This run uses the ASAP7 PDK with modified .lib files. The gates' delay, capacitance and power values were changed, so the results differ from those of the original ASAP7. The other PDK files (.lef, .gds, wire RC) are unchanged.

`src/rtl/mwc_match.sv`:
```
// Combinational compare of one write against the expected table, lowest index wins.
module mwc_match #(
    parameter int DW   = 32,
    parameter int AW   = 16,
    parameter int NEXP = 4
) (
    input  logic [NEXP-1:0]    valid,
    input  logic [NEXP-1:0]    eligible,
    input  logic [NEXP*AW-1:0] tbl_addr,
    input  logic [NEXP*DW-1:0] tbl_data,
    input  logic [AW-1:0]      addr,
    input  logic [DW-1:0]      data,
    output logic               hit,
    output logic [4:0]         hit_idx,
    output logic [NEXP-1:0]    hit_onehot,
    output logic               addr_hit
);

    // NOTE: every output gets a default before the loop so no path leaves one unassigned (no latch).
    always_comb begin
        hit        = 1'b0;
        hit_idx    = '0;
        hit_onehot = '0;
        addr_hit   = 1'b0;
        // Walk downwards so the lowest matching index is the last one written.
        for (int i = NEXP - 1; i >= 0; i--) begin
            if (valid[i] && tbl_addr[i*AW +: AW] == addr) addr_hit = 1'b1;
            if (eligible[i] && tbl_addr[i*AW +: AW] == addr && tbl_data[i*DW +: DW] == data) begin
                hit     = 1'b1;
                hit_idx = 5'(i);
            end
        end
        for (int i = 0; i < NEXP; i++) begin
            hit_onehot[i] = hit && (hit_idx == 5'(i));
        end
    end

endmodule

```
`config.mk`:
```
export PLATFORM = asap7
export DESIGN_NAME = mwc_match
export DESIGN_NICKNAME = d
export VERILOG_FILES = /design/src/rtl/mwc_match.sv
export SDC_FILE = /design/constraint.sdc
export NUM_CORES = 1
export LEC_CHECK = 0
export ABC_AREA = 1
export BC_NLDM_LIB_FILES = /design/modified/asap7sc7p5t_AO_RVT_FF_nldm_211120.lib /design/modified/asap7sc7p5t_INVBUF_RVT_FF_nldm_220122.lib /design/modified/asap7sc7p5t_OA_RVT_FF_nldm_211120.lib /design/modified/asap7sc7p5t_SIMPLE_RVT_FF_nldm_211120.lib /design/modified/asap7sc7p5t_SEQ_RVT_FF_nldm_220123.lib
export BUFFER_PORTS_ARGS = -buffer_cell BUFx3_ASAP7_75t_R
export CAP_MARGIN = 20
export CORE_UTILIZATION = 55
export CORNER = BC
export DETAILED_ROUTE_END_ITERATION = 6
export GPL_ROUTABILITY_DRIVEN = 0
export GPL_TIMING_DRIVEN = 0
export PLACE_DENSITY = 0.91
export SETUP_SLACK_MARGIN = 15.0
export SLEW_MARGIN = 20
export SYNTH_ARGS = -nofsm -noshare
export SYNTH_HDL_FRONTEND = slang
export SYNTH_SLANG_ARGS = --single-unit
```
`constraint.sdc`:
```
# times in ps, capacitances in fF
create_clock -name vclk -period 1300
set_clock_uncertainty 5 [all_clocks]
set_input_delay 390 -clock vclk [all_inputs]
set_output_delay 390 -clock vclk [all_outputs]
set_load 3 [all_outputs]
```
`asap7_excerpts/config.mk`:
```
# Excerpt of asap7/config.mk
# The design's config.mk overrides what is set with ?=.
export DONT_USE_CELLS          = *x1p*_ASAP7* *xp*_ASAP7*
export DONT_USE_CELLS          += SDF* ICG*
export MIN_ROUTING_LAYER       ?= M2
export MIN_CLK_ROUTING_LAYER   ?= M4
export MAX_ROUTING_LAYER       ?= M7
```
`asap7_excerpts/tech.lef`:
```
# Excerpt of asap7/lef/asap7_tech_1x_201209.lef
LAYER M2
  TYPE ROUTING ;
  DIRECTION HORIZONTAL ;
  WIDTH 0.018 ;
  PITCH 0.045 0.036 ;
END M2
LAYER M3
  TYPE ROUTING ;
  DIRECTION VERTICAL ;
  PITCH 0.036 ;
  WIDTH 0.018 ;
END M3
LAYER M4
  TYPE ROUTING ;
  DIRECTION HORIZONTAL ;
  PITCH 0.048 ;
  WIDTH 0.024 ;
END M4
LAYER M5
  TYPE ROUTING ;
  DIRECTION VERTICAL ;
  PITCH 0.048 ;
  WIDTH 0.024 ;
END M5
LAYER M6
  TYPE ROUTING ;
  DIRECTION HORIZONTAL ;
  PITCH 0.064 ;
  WIDTH 0.032 ;
END M6
LAYER M7
  TYPE ROUTING ;
  DIRECTION VERTICAL ;
  PITCH 0.064 ;
  WIDTH 0.032 ;
  TYPE ROUTING ;
  DIRECTION VERTICAL ;
END M7
# Excerpt of asap7/lef/asap7sc7p5t_28_R_1x_220121a.lef
SITE asap7sc7p5t
  CLASS CORE ;
  SIZE 0.054 BY 0.270 ;
END asap7sc7p5t
```
`asap7_excerpts/setRC.tcl`:
```
# Excerpt of asap7/setRC.tcl
# kohm/um and fF/um, for estimates until the routed wires are extracted.
set_layer_rc -layer M2 -resistance 4.62311E-02 -capacitance 1.84542E-01
set_layer_rc -layer M3 -resistance 3.63251E-02 -capacitance 1.53955E-01
set_layer_rc -layer M4 -resistance 2.03083E-02 -capacitance 1.89434E-01
set_layer_rc -layer M5 -resistance 1.93005E-02 -capacitance 1.71593E-01
set_layer_rc -layer M6 -resistance 1.18619E-02 -capacitance 1.76146E-01
set_layer_rc -layer M7 -resistance 1.25311E-02 -capacitance 1.47030E-01
set_wire_rc -signal -resistance 3.23151E-02 -capacitance 1.73323E-01
set_wire_rc -clock -resistance 5.13971E-02 -capacitance 1.44549E-01
```
`asap7_excerpts/modified/cells.lib`:
```
/* Modified .lib (not the original ASAP7 values) */
/* Excerpt of the modified library that the flow read. It holds, for a selection of cell families,
   the type with the most instances after synthesis of run 1. It also covers part of the worst setup
   path after layout of run 1. Some of that path's arcs have their delay table, with only the index
   points near the path's slews and loads. The other tables are samples, cut to their first index
   points. All files have the units and conditions of the first. Other cells, attributes and tables
   are omitted. */
/* /design/modified/asap7sc7p5t_AO_RVT_FF_nldm_211120.lib (modified) */
library (asap7sc7p5t_AO_RVT_FF_nldm_211120) {
  delay_model : table_lookup;
  capacitive_load_unit (1,ff);
  leakage_power_unit : "1pW";
  time_unit : "1ps";
  voltage_unit : "1V";
  input_threshold_pct_fall : 50;
  input_threshold_pct_rise : 50;
  nom_voltage : 0.77;
  output_threshold_pct_fall : 50;
  output_threshold_pct_rise : 50;
  slew_lower_threshold_pct_fall : 10;
  slew_lower_threshold_pct_rise : 10;
  slew_upper_threshold_pct_fall : 90;
  slew_upper_threshold_pct_rise : 90;
  lu_table_template (delay_template_7x7_x1) {
    variable_1 : input_net_transition;
    variable_2 : total_output_net_capacitance;
  }
  cell (AOI22x1_ASAP7_75t_R) {
    area : 0.1458;
    leakage_power () {
      value : 149.698;
    }
    pin (Y) {
      direction : output;
      function : "(!A1 * !B1) + (!A1 * !B2) + (!A2 * !B1) + (!A2 * !B2)";
      timing () {
        related_pin : "A1";
        timing_sense : negative_unate;
        timing_type : combinational;
        cell_rise (delay_template_7x7_x1) {
          index_1 ("5, 10");
          index_2 ("0.72, 1.44");
          values ( \
            "11.5277, 13.9752", \
            "13.5002, 15.9359" \
          );
        }
      }
    }
    pin (A1) {
      direction : input;
      capacitance : 1.28283;
    }
    pin (A2) {
      direction : input;
      capacitance : 1.42841;
    }
    pin (B1) {
      direction : input;
      capacitance : 1.18041;
    }
    pin (B2) {
      direction : input;
      capacitance : 1.33596;
    }
  }
}
/* /design/modified/asap7sc7p5t_INVBUF_RVT_FF_nldm_220122.lib (modified) */
library (asap7sc7p5t_INVBUF_RVT_FF_nldm_211120) {
  lu_table_template (delay_template_7x7_x1) {
    variable_1 : input_net_transition;
    variable_2 : total_output_net_capacitance;
  }
  cell (BUFx3_ASAP7_75t_R) {
    area : 0.08748;
    leakage_power () {
      value : 151.339;
    }
    pin (Y) {
      direction : output;
      function : "A";
      timing () {
        related_pin : "A";
        timing_sense : positive_unate;
        timing_type : combinational;
        cell_fall (delay_template_7x7_x1) {
          index_1 ("5, 10, 20");
          index_2 ("2.88, 5.76");
          values ( \
            "15.9914, 19.1424", \
            "17.8649, 21.0081", \
            "21.4383, 24.5874" \
          );
        }
      }
    }
    pin (A) {
      direction : input;
      capacitance : 0.686578;
    }
  }
  cell (INVx1_ASAP7_75t_R) {
    area : 0.04374;
    leakage_power () {
      value : 41.7487;
    }
    pin (Y) {
      direction : output;
      function : "!A";
    }
    pin (A) {
      direction : input;
      capacitance : 0.977714;
    }
  }
  cell (INVx2_ASAP7_75t_R) {
    area : 0.05832;
    pin (Y) {
      direction : output;
      function : "!A";
      timing () {
        related_pin : "A";
        timing_sense : negative_unate;
        timing_type : combinational;
        cell_fall (delay_template_7x7_x1) {
          index_1 ("20, 40");
          index_2 ("1.44, 2.88, 5.76, 11.52");
          values ( \
            "13.0718, 18.3129, 26.3209, 39.0792", \
            "16.4047, 23.4877, 34.1801, 50.1912" \
          );
        }
      }
    }
    pin (A) {
      direction : input;
      capacitance : 1.88824;
    }
  }
}
/* /design/modified/asap7sc7p5t_OA_RVT_FF_nldm_211120.lib (modified) */
library (asap7sc7p5t_OA_RVT_FF_nldm_211120) {
  lu_table_template (delay_template_7x7_x1) {
    variable_1 : input_net_transition;
    variable_2 : total_output_net_capacitance;
  }
  cell (OA22x2_ASAP7_75t_R) {
    area : 0.1458;
    leakage_power () {
      value : 80.9959;
    }
    pin (Y) {
      direction : output;
      function : "(A1 * B1) + (A1 * B2) + (A2 * B1) + (A2 * B2)";
      timing () {
        related_pin : "A1";
        timing_sense : positive_unate;
        timing_type : combinational;
        cell_rise (delay_template_7x7_x1) {
          index_1 ("5, 10");
          index_2 ("1.44, 2.88, 5.76");
          values ( \
            "27.1661, 31.2655, 38.423", \
            "29.3259, 33.471, 40.5679" \
          );
        }
      }
    }
    pin (A1) {
      direction : input;
      capacitance : 0.78795;
    }
    pin (A2) {
      direction : input;
      capacitance : 0.837972;
    }
    pin (B1) {
      direction : input;
      capacitance : 0.726532;
    }
    pin (B2) {
      direction : input;
      capacitance : 0.797486;
    }
  }
}
/* /design/modified/asap7sc7p5t_SIMPLE_RVT_FF_nldm_211120.lib (modified) */
library (asap7sc7p5t_SIMPLE_RVT_FF_nldm_250407) {
  lu_table_template (delay_template_7x7) {
    variable_1 : input_net_transition;
    variable_2 : total_output_net_capacitance;
  }
  power_lut_template (power_template_7x7) {
    variable_1 : input_transition_time;
    variable_2 : total_output_net_capacitance;
  }
  cell (AND2x2_ASAP7_75t_R) {
    area : 0.08748;
    cell_leakage_power : 83.1644;
    leakage_power () {
      value : 83.1644;
    }
    pin (Y) {
      direction : output;
      function : "(A * B)";
    }
    pin (A) {
      direction : input;
      capacitance : 0.797393;
    }
    pin (B) {
      direction : input;
      capacitance : 0.813586;
    }
  }
  cell (AND3x1_ASAP7_75t_R) {
    area : 0.08748;
    pin (Y) {
      direction : output;
      function : "(A * B * C)";
      timing () {
        related_pin : "B";
        timing_sense : positive_unate;
        timing_type : combinational;
        cell_rise (delay_template_7x7) {
          index_1 ("20, 40, 80");
          index_2 ("2.88, 5.76");
          values ( \
            "31.184, 40.5428", \
            "34.5451, 44.106", \
            "39.2803, 48.8551" \
          );
        }
      }
    }
    pin (A) {
      direction : input;
      capacitance : 0.921184;
    }
    pin (B) {
      direction : input;
      capacitance : 0.86355;
    }
    pin (C) {
      direction : input;
      capacitance : 0.910038;
    }
  }
  cell (NAND2x1_ASAP7_75t_R) {
    area : 0.08748;
    cell_leakage_power : 48.195;
    leakage_power () {
      value : 48.195;
    }
    pin (Y) {
      direction : output;
      function : "(!A) + (!B)";
      timing () {
        related_pin : "B";
        timing_sense : negative_unate;
        timing_type : combinational;
        cell_rise (delay_template_7x7) {
          index_1 ("10, 20, 40");
          index_2 ("0.72, 1.44");
          values ( \
            "7.95995, 10.1147", \
            "10.2471, 13.0968", \
            "13.5963, 17.3298" \
          );
        }
      }
      internal_power () {
        related_pin : "B";
        rise_power (power_template_7x7) {
          index_1 ("5, 10");
          index_2 ("0.72, 1.44");
          values ( \
            "0.189064, 0.206708", \
            "0.172438, 0.187746" \
          );
        }
      }
    }
    pin (A) {
      direction : input;
      capacitance : 1.12214;
    }
    pin (B) {
      direction : input;
      capacitance : 1.12377;
    }
  }
  cell (NAND3x1_ASAP7_75t_R) {
    area : 0.16038;
    pin (Y) {
      direction : output;
      function : "(!A) + (!B) + (!C)";
      timing () {
        related_pin : "C";
        timing_sense : negative_unate;
        timing_type : combinational;
        cell_rise (delay_template_7x7) {
          index_1 ("20, 40, 80");
          index_2 ("1.44, 2.88");
          values ( \
            "18.3419, 22.428", \
            "24.4606, 29.2908", \
            "33.4731, 39.699" \
          );
        }
      }
    }
    pin (A) {
      direction : input;
      capacitance : 1.47751;
    }
    pin (B) {
      direction : input;
      capacitance : 1.43724;
    }
    pin (C) {
      direction : input;
      capacitance : 1.38675;
    }
  }
  cell (NOR2x1_ASAP7_75t_R) {
    area : 0.08748;
    cell_leakage_power : 46.3316;
    leakage_power () {
      value : 46.3316;
    }
    pin (Y) {
      direction : output;
      function : "(!A * !B)";
      timing () {
        related_pin : "B";
        timing_sense : negative_unate;
        timing_type : combinational;
        cell_fall (delay_template_7x7) {
          index_1 ("10, 20, 40");
          index_2 ("0.72, 1.44, 2.88");
          values ( \
            "10.5697, 13.5178, 18.743", \
            "13.1273, 17.0255, 23.2593", \
            "16.5631, 21.6302, 29.811" \
          );
        }
      }
      internal_power () {
        related_pin : "B";
        rise_power (power_template_7x7) {
          index_1 ("5, 10, 20");
          index_2 ("0.72, 1.44");
          values ( \
            "0.512844, 0.524696", \
            "0.499667, 0.509495", \
            "0.497338, 0.502325" \
          );
        }
      }
    }
    pin (A) {
      direction : input;
      capacitance : 1.48164;
    }
    pin (B) {
      direction : input;
      capacitance : 1.5017;
    }
  }
  cell (OR2x2_ASAP7_75t_R) {
    area : 0.08748;
    cell_leakage_power : 103.595;
    leakage_power () {
      value : 103.595;
    }
    pin (Y) {
      direction : output;
      function : "(A) + (B)";
      timing () {
        related_pin : "A";
        timing_sense : positive_unate;
        timing_type : combinational;
        cell_rise (delay_template_7x7) {
          index_1 ("5, 10");
          index_2 ("1.44, 2.88");
          values ( \
            "23.5681, 27.4543", \
            "26.1433, 30.0194" \
          );
        }
      }
    }
    pin (A) {
      direction : input;
      capacitance : 0.574119;
    }
    pin (B) {
      direction : input;
      capacitance : 0.572042;
    }
  }
  cell (TIELOx1_ASAP7_75t_R) {
    area : 0.04374;
    cell_leakage_power : 0.901114;
    leakage_power () {
      value : 0.901114;
    }
    pin (L) {
      direction : output;
      function : "0";
    }
  }
  cell (XNOR2x1_ASAP7_75t_R) {
    area : 0.17496;
    cell_leakage_power : 89.9543;
    leakage_power () {
      value : 89.9543;
    }
    pin (Y) {
      direction : output;
      function : "(A * B) + (!A * !B)";
      timing () {
        related_pin : "A";
        timing_sense : non_unate;
        timing_type : combinational;
        cell_rise (delay_template_7x7) {
          index_1 ("5, 10");
          index_2 ("0.72, 1.44, 2.88");
          values ( \
            "12.6028, 15.9703, 22.4414", \
            "15.2686, 18.5727, 25.0385" \
          );
        }
      }
      internal_power () {
        related_pin : "B";
        rise_power (power_template_7x7) {
          index_1 ("5, 10");
          index_2 ("0.72, 1.44");
          values ( \
            "0.796148, 0.799531", \
            "0.786261, 0.790974" \
          );
        }
      }
    }
    pin (A) {
      direction : input;
      capacitance : 1.9334;
    }
    pin (B) {
      direction : input;
      capacitance : 1.95413;
    }
  }
}
```
The following results are with the modified .lib, not the original.
---- The excerpt's cells in the synthesized netlist of run 1 ----
cells by type
  cell type         count  area of all instances (µm²)
  NAND2x1           377    32.980
  INVx1             126    5.511
  NOR2x1            66     5.774
  XNOR2x1           41     7.173
  INVx2             22     1.283
  BUFx3             21     1.837
  AND2x2            15     1.312
  AND3x1            14     1.225
  AOI22x1           7      1.021
  NAND3x1           6      0.962
  OA22x2            1      0.146
  OR2x2             1      0.087
  TIELOx1           1      0.044
  other types (17)  102    13.122
  total             800    72.477

---- Worst setup path after layout of run 1, arc by arc ----
Extracted parasitics: loads include the wires, and delays are computed at the effective capacitance, not at the whole load.
launch
  path kind ............................... input to output
  input arrival ........................... 390.0 ps
arc by arc
  cell type  pins  transitions  input wire delay (ps)  input slew (ps)  fanout  load capacitance (fF)  cell delay (ps)  arrival at the output (ps)
  BUFx3      A->Y  rise->rise   0.1                    0.2              6       10.26                  20.1             410.2
  INVx2      A->Y  rise->fall   4.0                    31.8             3       4.47                   26.4             440.6
  NAND2x1    B->Y  fall->rise   0.7                    35.5             1       1.23                   15.3             456.6
  NAND2x1    B->Y  rise->fall   0.1                    17.1             1       1.74                   10.3             467.0
  NOR2x1     B->Y  fall->rise   0.2                    13.6             1       1.18                   14.1             481.3
  NAND2x1    B->Y  rise->fall   0.1                    18.0             1       1.88                   10.8             492.2
  NOR2x1     A->Y  fall->rise   0.3                    14.5             1       1.50                   16.5             509.0
  AND3x1     B->Y  rise->rise   0.2                    20.1             1       3.10                   31.6             540.8
  NAND2x2    B->Y  rise->fall   0.7                    27.4             4       5.30                   14.7             556.2
  NAND3x1    C->Y  fall->rise   0.3                    20.2             2       2.82                   22.3             578.8
  NOR2x1     B->Y  rise->fall   0.2                    28.3             1       0.73                   14.6             593.7
  BUFx3      A->Y  fall->fall   0.1                    17.0             1       3.55                   20.8             614.5
end of the path
  arrival time ............................ 615.2 ps
  required time ........................... 905.0 ps
  path slack .............................. 289.8 ps

The following results are with the modified .lib, not the original.
==> qor.yml, run 1 <==
cells_and_area:
  layout_commonest_cell: "NAND2x1"
  fin_cells: 1099
  seqCellArea_um2: 0
  multiInputGateArea_um2: 58.9
  fin_util_pct: 72.1
  area_delta_synth_final_pct: 29.2
  final_cell_mix: "377 x NAND2x1, 234 x BUFx3, 126 x INVx1, 66 x NOR2x1, 41 x XNOR2x1"
  diodes: 0
  finalInstanceArea_um2: 93.6
  nFillCells: 744
  n_sequential_cell: 0
  nClkBuffers: 0
  drive_gt1_share_pct: 35.6
  layout.nets: 1265
global_route:
  grt_pass1_wl_um: 2880
  grt_usage_pct: 12.6
  grt_max_degree: 7
  grt_pass1_vias: 6109
  gr-total-overflow: 0
pwr:
  peakVddDrop_v: 0.000356
  pwr_density_cell_nw_per_um2: 950
  total_power_uw: 88.9
  leakagePower_nw: 57.9
place:
  port_buffers: 213
  dp_hpwl_um: 1810
  dp_cells: 1099
  dpl_cell_area_um2: 93.6
run_status:
  status: "finished clean"
floorplan:
  dieArea_um2: 182
  rows: 42
  start_util_pct: 55.8
  die_w_um: 13.5
  chipHeight_um: 13.5
  core_area_um2: 130
  io-pin-count: 259
timing:
  rsz0062_at_grt: "false"
  timing.fmax_mhz: 990
  worst_pin_slew_ps: 39.2
  fin_crit_ps: 1010
  setup_viol: 0
  setup_tns_ps: 0
  slew_viol_final: 0
  max_slew_margin_pct: 87.7
  period_share_pct: 77.7
  timing.final.hold_violations: 0
worst_setup_path:
  critPathKind: "input pin to primary output"
  crit_path_start_kind: "input pin"
  end_kind: "primary output"
  cp_data_required_time_ps: 905
  critPathLaunch: "data[22]"
  arrival_ps: 615
  path_max_fanout: 6
synth:
  yosysWarnings: 1
  yosysSeqAreaShare_pct: 0
  syn-cell-area_um2: 72.5
  syn_area_per_cell_um2: 0.0906
  yosysUniqueCellTypes: 30
  syn_inst: 800
routing:
  ant_nets: 0
  drtIter0Drc: 43
  remaining_drc_errors: 0
  wl_per_cell_um: 1.73
  wirelength_um: 1910
  firstDrtPassIters: 4
  vias: 6264
  viasPerCell: 5.70
min_path:
  hold_start: "valid[3]"
  hold_depth: 4
  hold_path_class: "input pin to primary output"
  hold_end: "addr_hit"
cts:
  cts_setup_buffers: 0
  cts_hold_buf: 0
  cts-resized-gates: 0
flow_run:
  drv_cap: 0
[critical path, stage by stage]
cell and delay [ps]:
BUFx3 20, INVx2 26, NAND2x1 15, NAND2x1 10
NOR2x1 14, NAND2x1 11, NOR2x1 17, AND3x1 32
NAND2x2 15, NAND3x1 22, NOR2x1 15, BUFx3 21
[cell families after synthesis]
group | Yosys count | share of synthesized area, %
simple gates | 496 | 61.6
buf+inv | 216 | 18.7
xor+xnor | 73 | 17.0
compound gates | 14 | 2.64
other cells | 1 | 0.0604
[routing by layer]
layer  global-route usage, %  part of all wire [%]  routed length (um)  vias to the layer above
M7                         0                     0                   0                        -
M6                         0                     0                   0                        0
M5                      5.24                   8.6                 164                        0
M4                      5.96                    16                 308                      156
M3                      24.5                    43                 821                      478
M2                      26.0                    32                 612                     3022
M1                         -                     -                   -                     2608
[cell usage after synthesis, types with 2 or more instances]
library cell  instances  area (um2)
AND2x2               15        1.31
AND3x1               14        1.22
AND4x1                7       0.714
AOI21x1               4       0.467
AOI22x1               7        1.02
BUFx2                 4       0.292
BUFx3                21        1.84
BUFx4f                6       0.700
BUFx6f               15        2.19
INVx1               126        5.51
INVx2                22        1.28
INVx3                15        1.09
INVx4                 6       0.525
NAND2x1             377        33.0
NAND2x2               7        1.02
NAND3x1               6       0.962
NOR2x1               66        5.77
XNOR2x1              41        7.17
XNOR2x2              29        4.65
XOR2x2                2       0.321
[per-stage QoR]
step	hold WS, ps	setup slack, ps
2_1_floorplan	795	325
6_report	821	290
4_1_cts	821	290
3_5_place_dp	821	291
5_1_grt	823	279
3_3_place_gp	821	292
[power by group]
group	internal, mW	switching (mW)	total [mW]
Combinational	0.0409	0.0480	0.0889
Clock	0	0	0
Sequential	0	0	0
Total	0.0409	0.0480	0.0889
[how the worst max path moves through the flow]
stage,end
after floorplan,hit_onehot[1]
after global placement,hit_onehot[3]
after detailed placement,hit_onehot[3]
after CTS,hit_onehot[3]
after global routing,hit_onehot[3]
final,hit_onehot[3]
[final cells by class]
| class | instances | share of cell area (%) |
|---|---|---|
| repair buffers | 213 | 19.9 |
| plain buffers | 46 | 5.36 |
| inverters | 170 | 9.09 |
| well taps | 84 | 2.62 |
| tie cells | 3 | 0.140 |
| multi-input cells | 583 | 62.9 |
(Power assumes the default switching activity.)
==> run 2, diff against run 1 <==
ABC_AREA = 0   (was 1)
CORE_UTILIZATION = 43   (was 55)
PLACE_DENSITY = 0.85   (was 0.91)
clock period = 1040 ps   (was 1300 ps; I/O delays follow)
The following results are with the modified .lib, not the original.
==> run 2 against run 1 <==
  * First-iteration DRC count down 30%
  * Die area down 25%
  * Utilization down 1.8 points
  * Sequential share of layout area unchanged
  * Routed wire length down 16%
  * Combinational power down 4.0%
  * Largest power group unchanged
==> qor.yml, run 2 <==
min_path:
  hold_end: "addr_hit"
  hold_depth: 4
  hold_path_class: "input pin to primary output"
  hold_start: "valid[0]"
cells_and_area:
  layout.nets: 824
  area_delta_synth_final_pct: 59.0
  fin_util_pct: 70.3
  n_sequential_cell: 0
  seqCellArea_um2: 0
  diodes: 0
  nClkBuffers: 0
  drive_gt1_share_pct: 71.6
  finalInstanceArea_um2: 64.2
  layout_commonest_cell: "BUFx3"
  final_cell_mix: "248 x BUFx3, 112 x XOR2x2, 47 x INVx1, 35 x OR4x1, 28 x XNOR2x2"
floorplan:
  io-pin-count: 259
  core_area_um2: 91.3
  die_w_um: 11.7
  rows: 35
  start_util_pct: 44.2
  dieArea_um2: 137
  chipHeight_um: 11.7
run_status:
  status: "finished clean"
timing:
  setup_viol: 0
  period_share_pct: 94.5
  max_slew_margin_pct: 59.4
  timing.final.hold_violations: 0
  worst_pin_slew_ps: 130
  setup_tns_ps: 0
  timing.fmax_mhz: 1020
  fin_ws_ps: 56.8
  rsz0062_at_grt: "false"
  slew_viol_final: 0
  holdWs_ps: 665
  fin_crit_ps: 983
global_route:
  grt_pass1_wl_um: 2330
  grt_usage_pct: 13.7
  gr-total-overflow: 0
  grt_pass1_vias: 4468
  grt_max_degree: 9
synth:
  synth_xor_area_share_pct: 56.0
  synth_top_cell_area_share_pct: 44.5
  synth_area_leaders: "XOR2x2 44%, XNOR2x2 11%, OR4x1 8.8%, OAI22x1 6.5%, AO22x1 5.2%"
  yosysMostFrequentCell: "XOR2x2"
  synth_compound_area_share_pct: 19.2
  synth_comb_area_leader: "XOR/XNOR gates"
  synth_simple_gate_area_share_pct: 17.5
  netlist_top_cells_count: "112 x XOR2x2, 47 x INVx1, 35 x OR4x1"
  syn-cell-area_um2: 40.4
  yosysSeqAreaShare_pct: 0
  syn_area_per_cell_um2: 0.125
  yosysWarnings: 1
  syn_inst: 324
  synth_adder_area_share_pct: 0
  synth_area_leader_cell: "XOR2x2"
  yosysUniqueCellTypes: 30
routing:
  wl_per_cell_um: 2.49
  firstDrtPassIters: 4
  vias: 4360
  viasPerCell: 6.77
  drtIter0Drc: 30
  remaining_drc_errors: 0
  wirelength_um: 1610
  ant_nets: 0
flow_run:
  drv_cap: 0
place:
  place_ws_ps: 56.8
  port_buffers: 248
  dpl_cell_area_um2: 64.2
  dp_hpwl_um: 1490
pwr:
  leakagePower_nw: 41.3
  pwr_density_cell_nw_per_um2: 1330
  peakVddDrop_v: 0.000404
worst_setup_path:
  cpPeakStageDelay_ps: 61
  arrival_ps: 666
  path_max_fanout: 4
  path_cells: "BUFx3 -> XOR2x2 -> OR4x1 -> OR5x1 -> OR4x1 -> OR4x2 -> OA21x2 -> OA21x2 -> BUFx3"
  cp_data_required_time_ps: 723
  critPathKind: "input pin to primary output"
  crit_path_top_delay_cell: "OR4x2"
  end_kind: "primary output"
  crit_path_start_kind: "input pin"
cts:
  cts_hold_buf: 0
  cts-resized-gates: 0
  cts_setup_buffers: 0
[run 2: kinds of logic after synthesis]
| logic type | after synthesis |
|---|---|
| AOI/OAI and AO/OA | 56 |
| other | 1 |
| and+or+nand+nor | 68 |
| buffers and inverters | 58 |
| xor gates and xnor gates | 141 |
[run 2: cell type report]
cell class         instances  area, um2
repair buffers           248       21.7
tie cells                  3      0.131
multi-input cells        265       37.4
fillers                  505       27.1
well taps                 70       2.04
plain buffers             11      0.875
inverters                 47       2.06
[run 2: critical path: cells and delay by family]
family / cells / cell delay (ps)
compound gates: 2 / 73
xor+xnor: 1 / 38
buf+inv: 2 / 36
simple gates: 4 / 205
[run 2: metrics by stage]
step	power, mW	instances
floorplan	0.0450	326
global placement	0.0839	644
detailed placement	0.0848	644
CTS	0.0851	644
global route	0.0876	644
finish	0.0853	644
[run 2: worst max path at each step]
stage,from,endpoint,cells past startpoint
global route,data[16],hit_idx[1],9
CTS,data[16],hit_idx[1],9
detailed placement,data[16],hit_idx[1],9
global placement,data[16],hit_idx[1],9
floorplan,data[18],hit_idx[1],8
finish,data[16],hit_idx[1],9
[run 2: layer usage]
layer  GRT usage, %  wire length, um  share of wire (%)  up-vias
M2             24.7              422                 26     2160
M5             5.93              146                9.1        0
M4             8.35              323                 20      121
M7                0                0                  0        -
M1                -                -                  -     1650
M3             28.0              712                 44      429
M6                0                0                  0        0
[run 2: where the power goes]
part / internal [mW] / switching (mW) / total [mW] / leakage, nW
sequential: 0 / 0 / 0 / 0
combinational: 0.0556 / 0.0297 / 0.0853 / 41.3
clock: 0 / 0 / 0 / 0
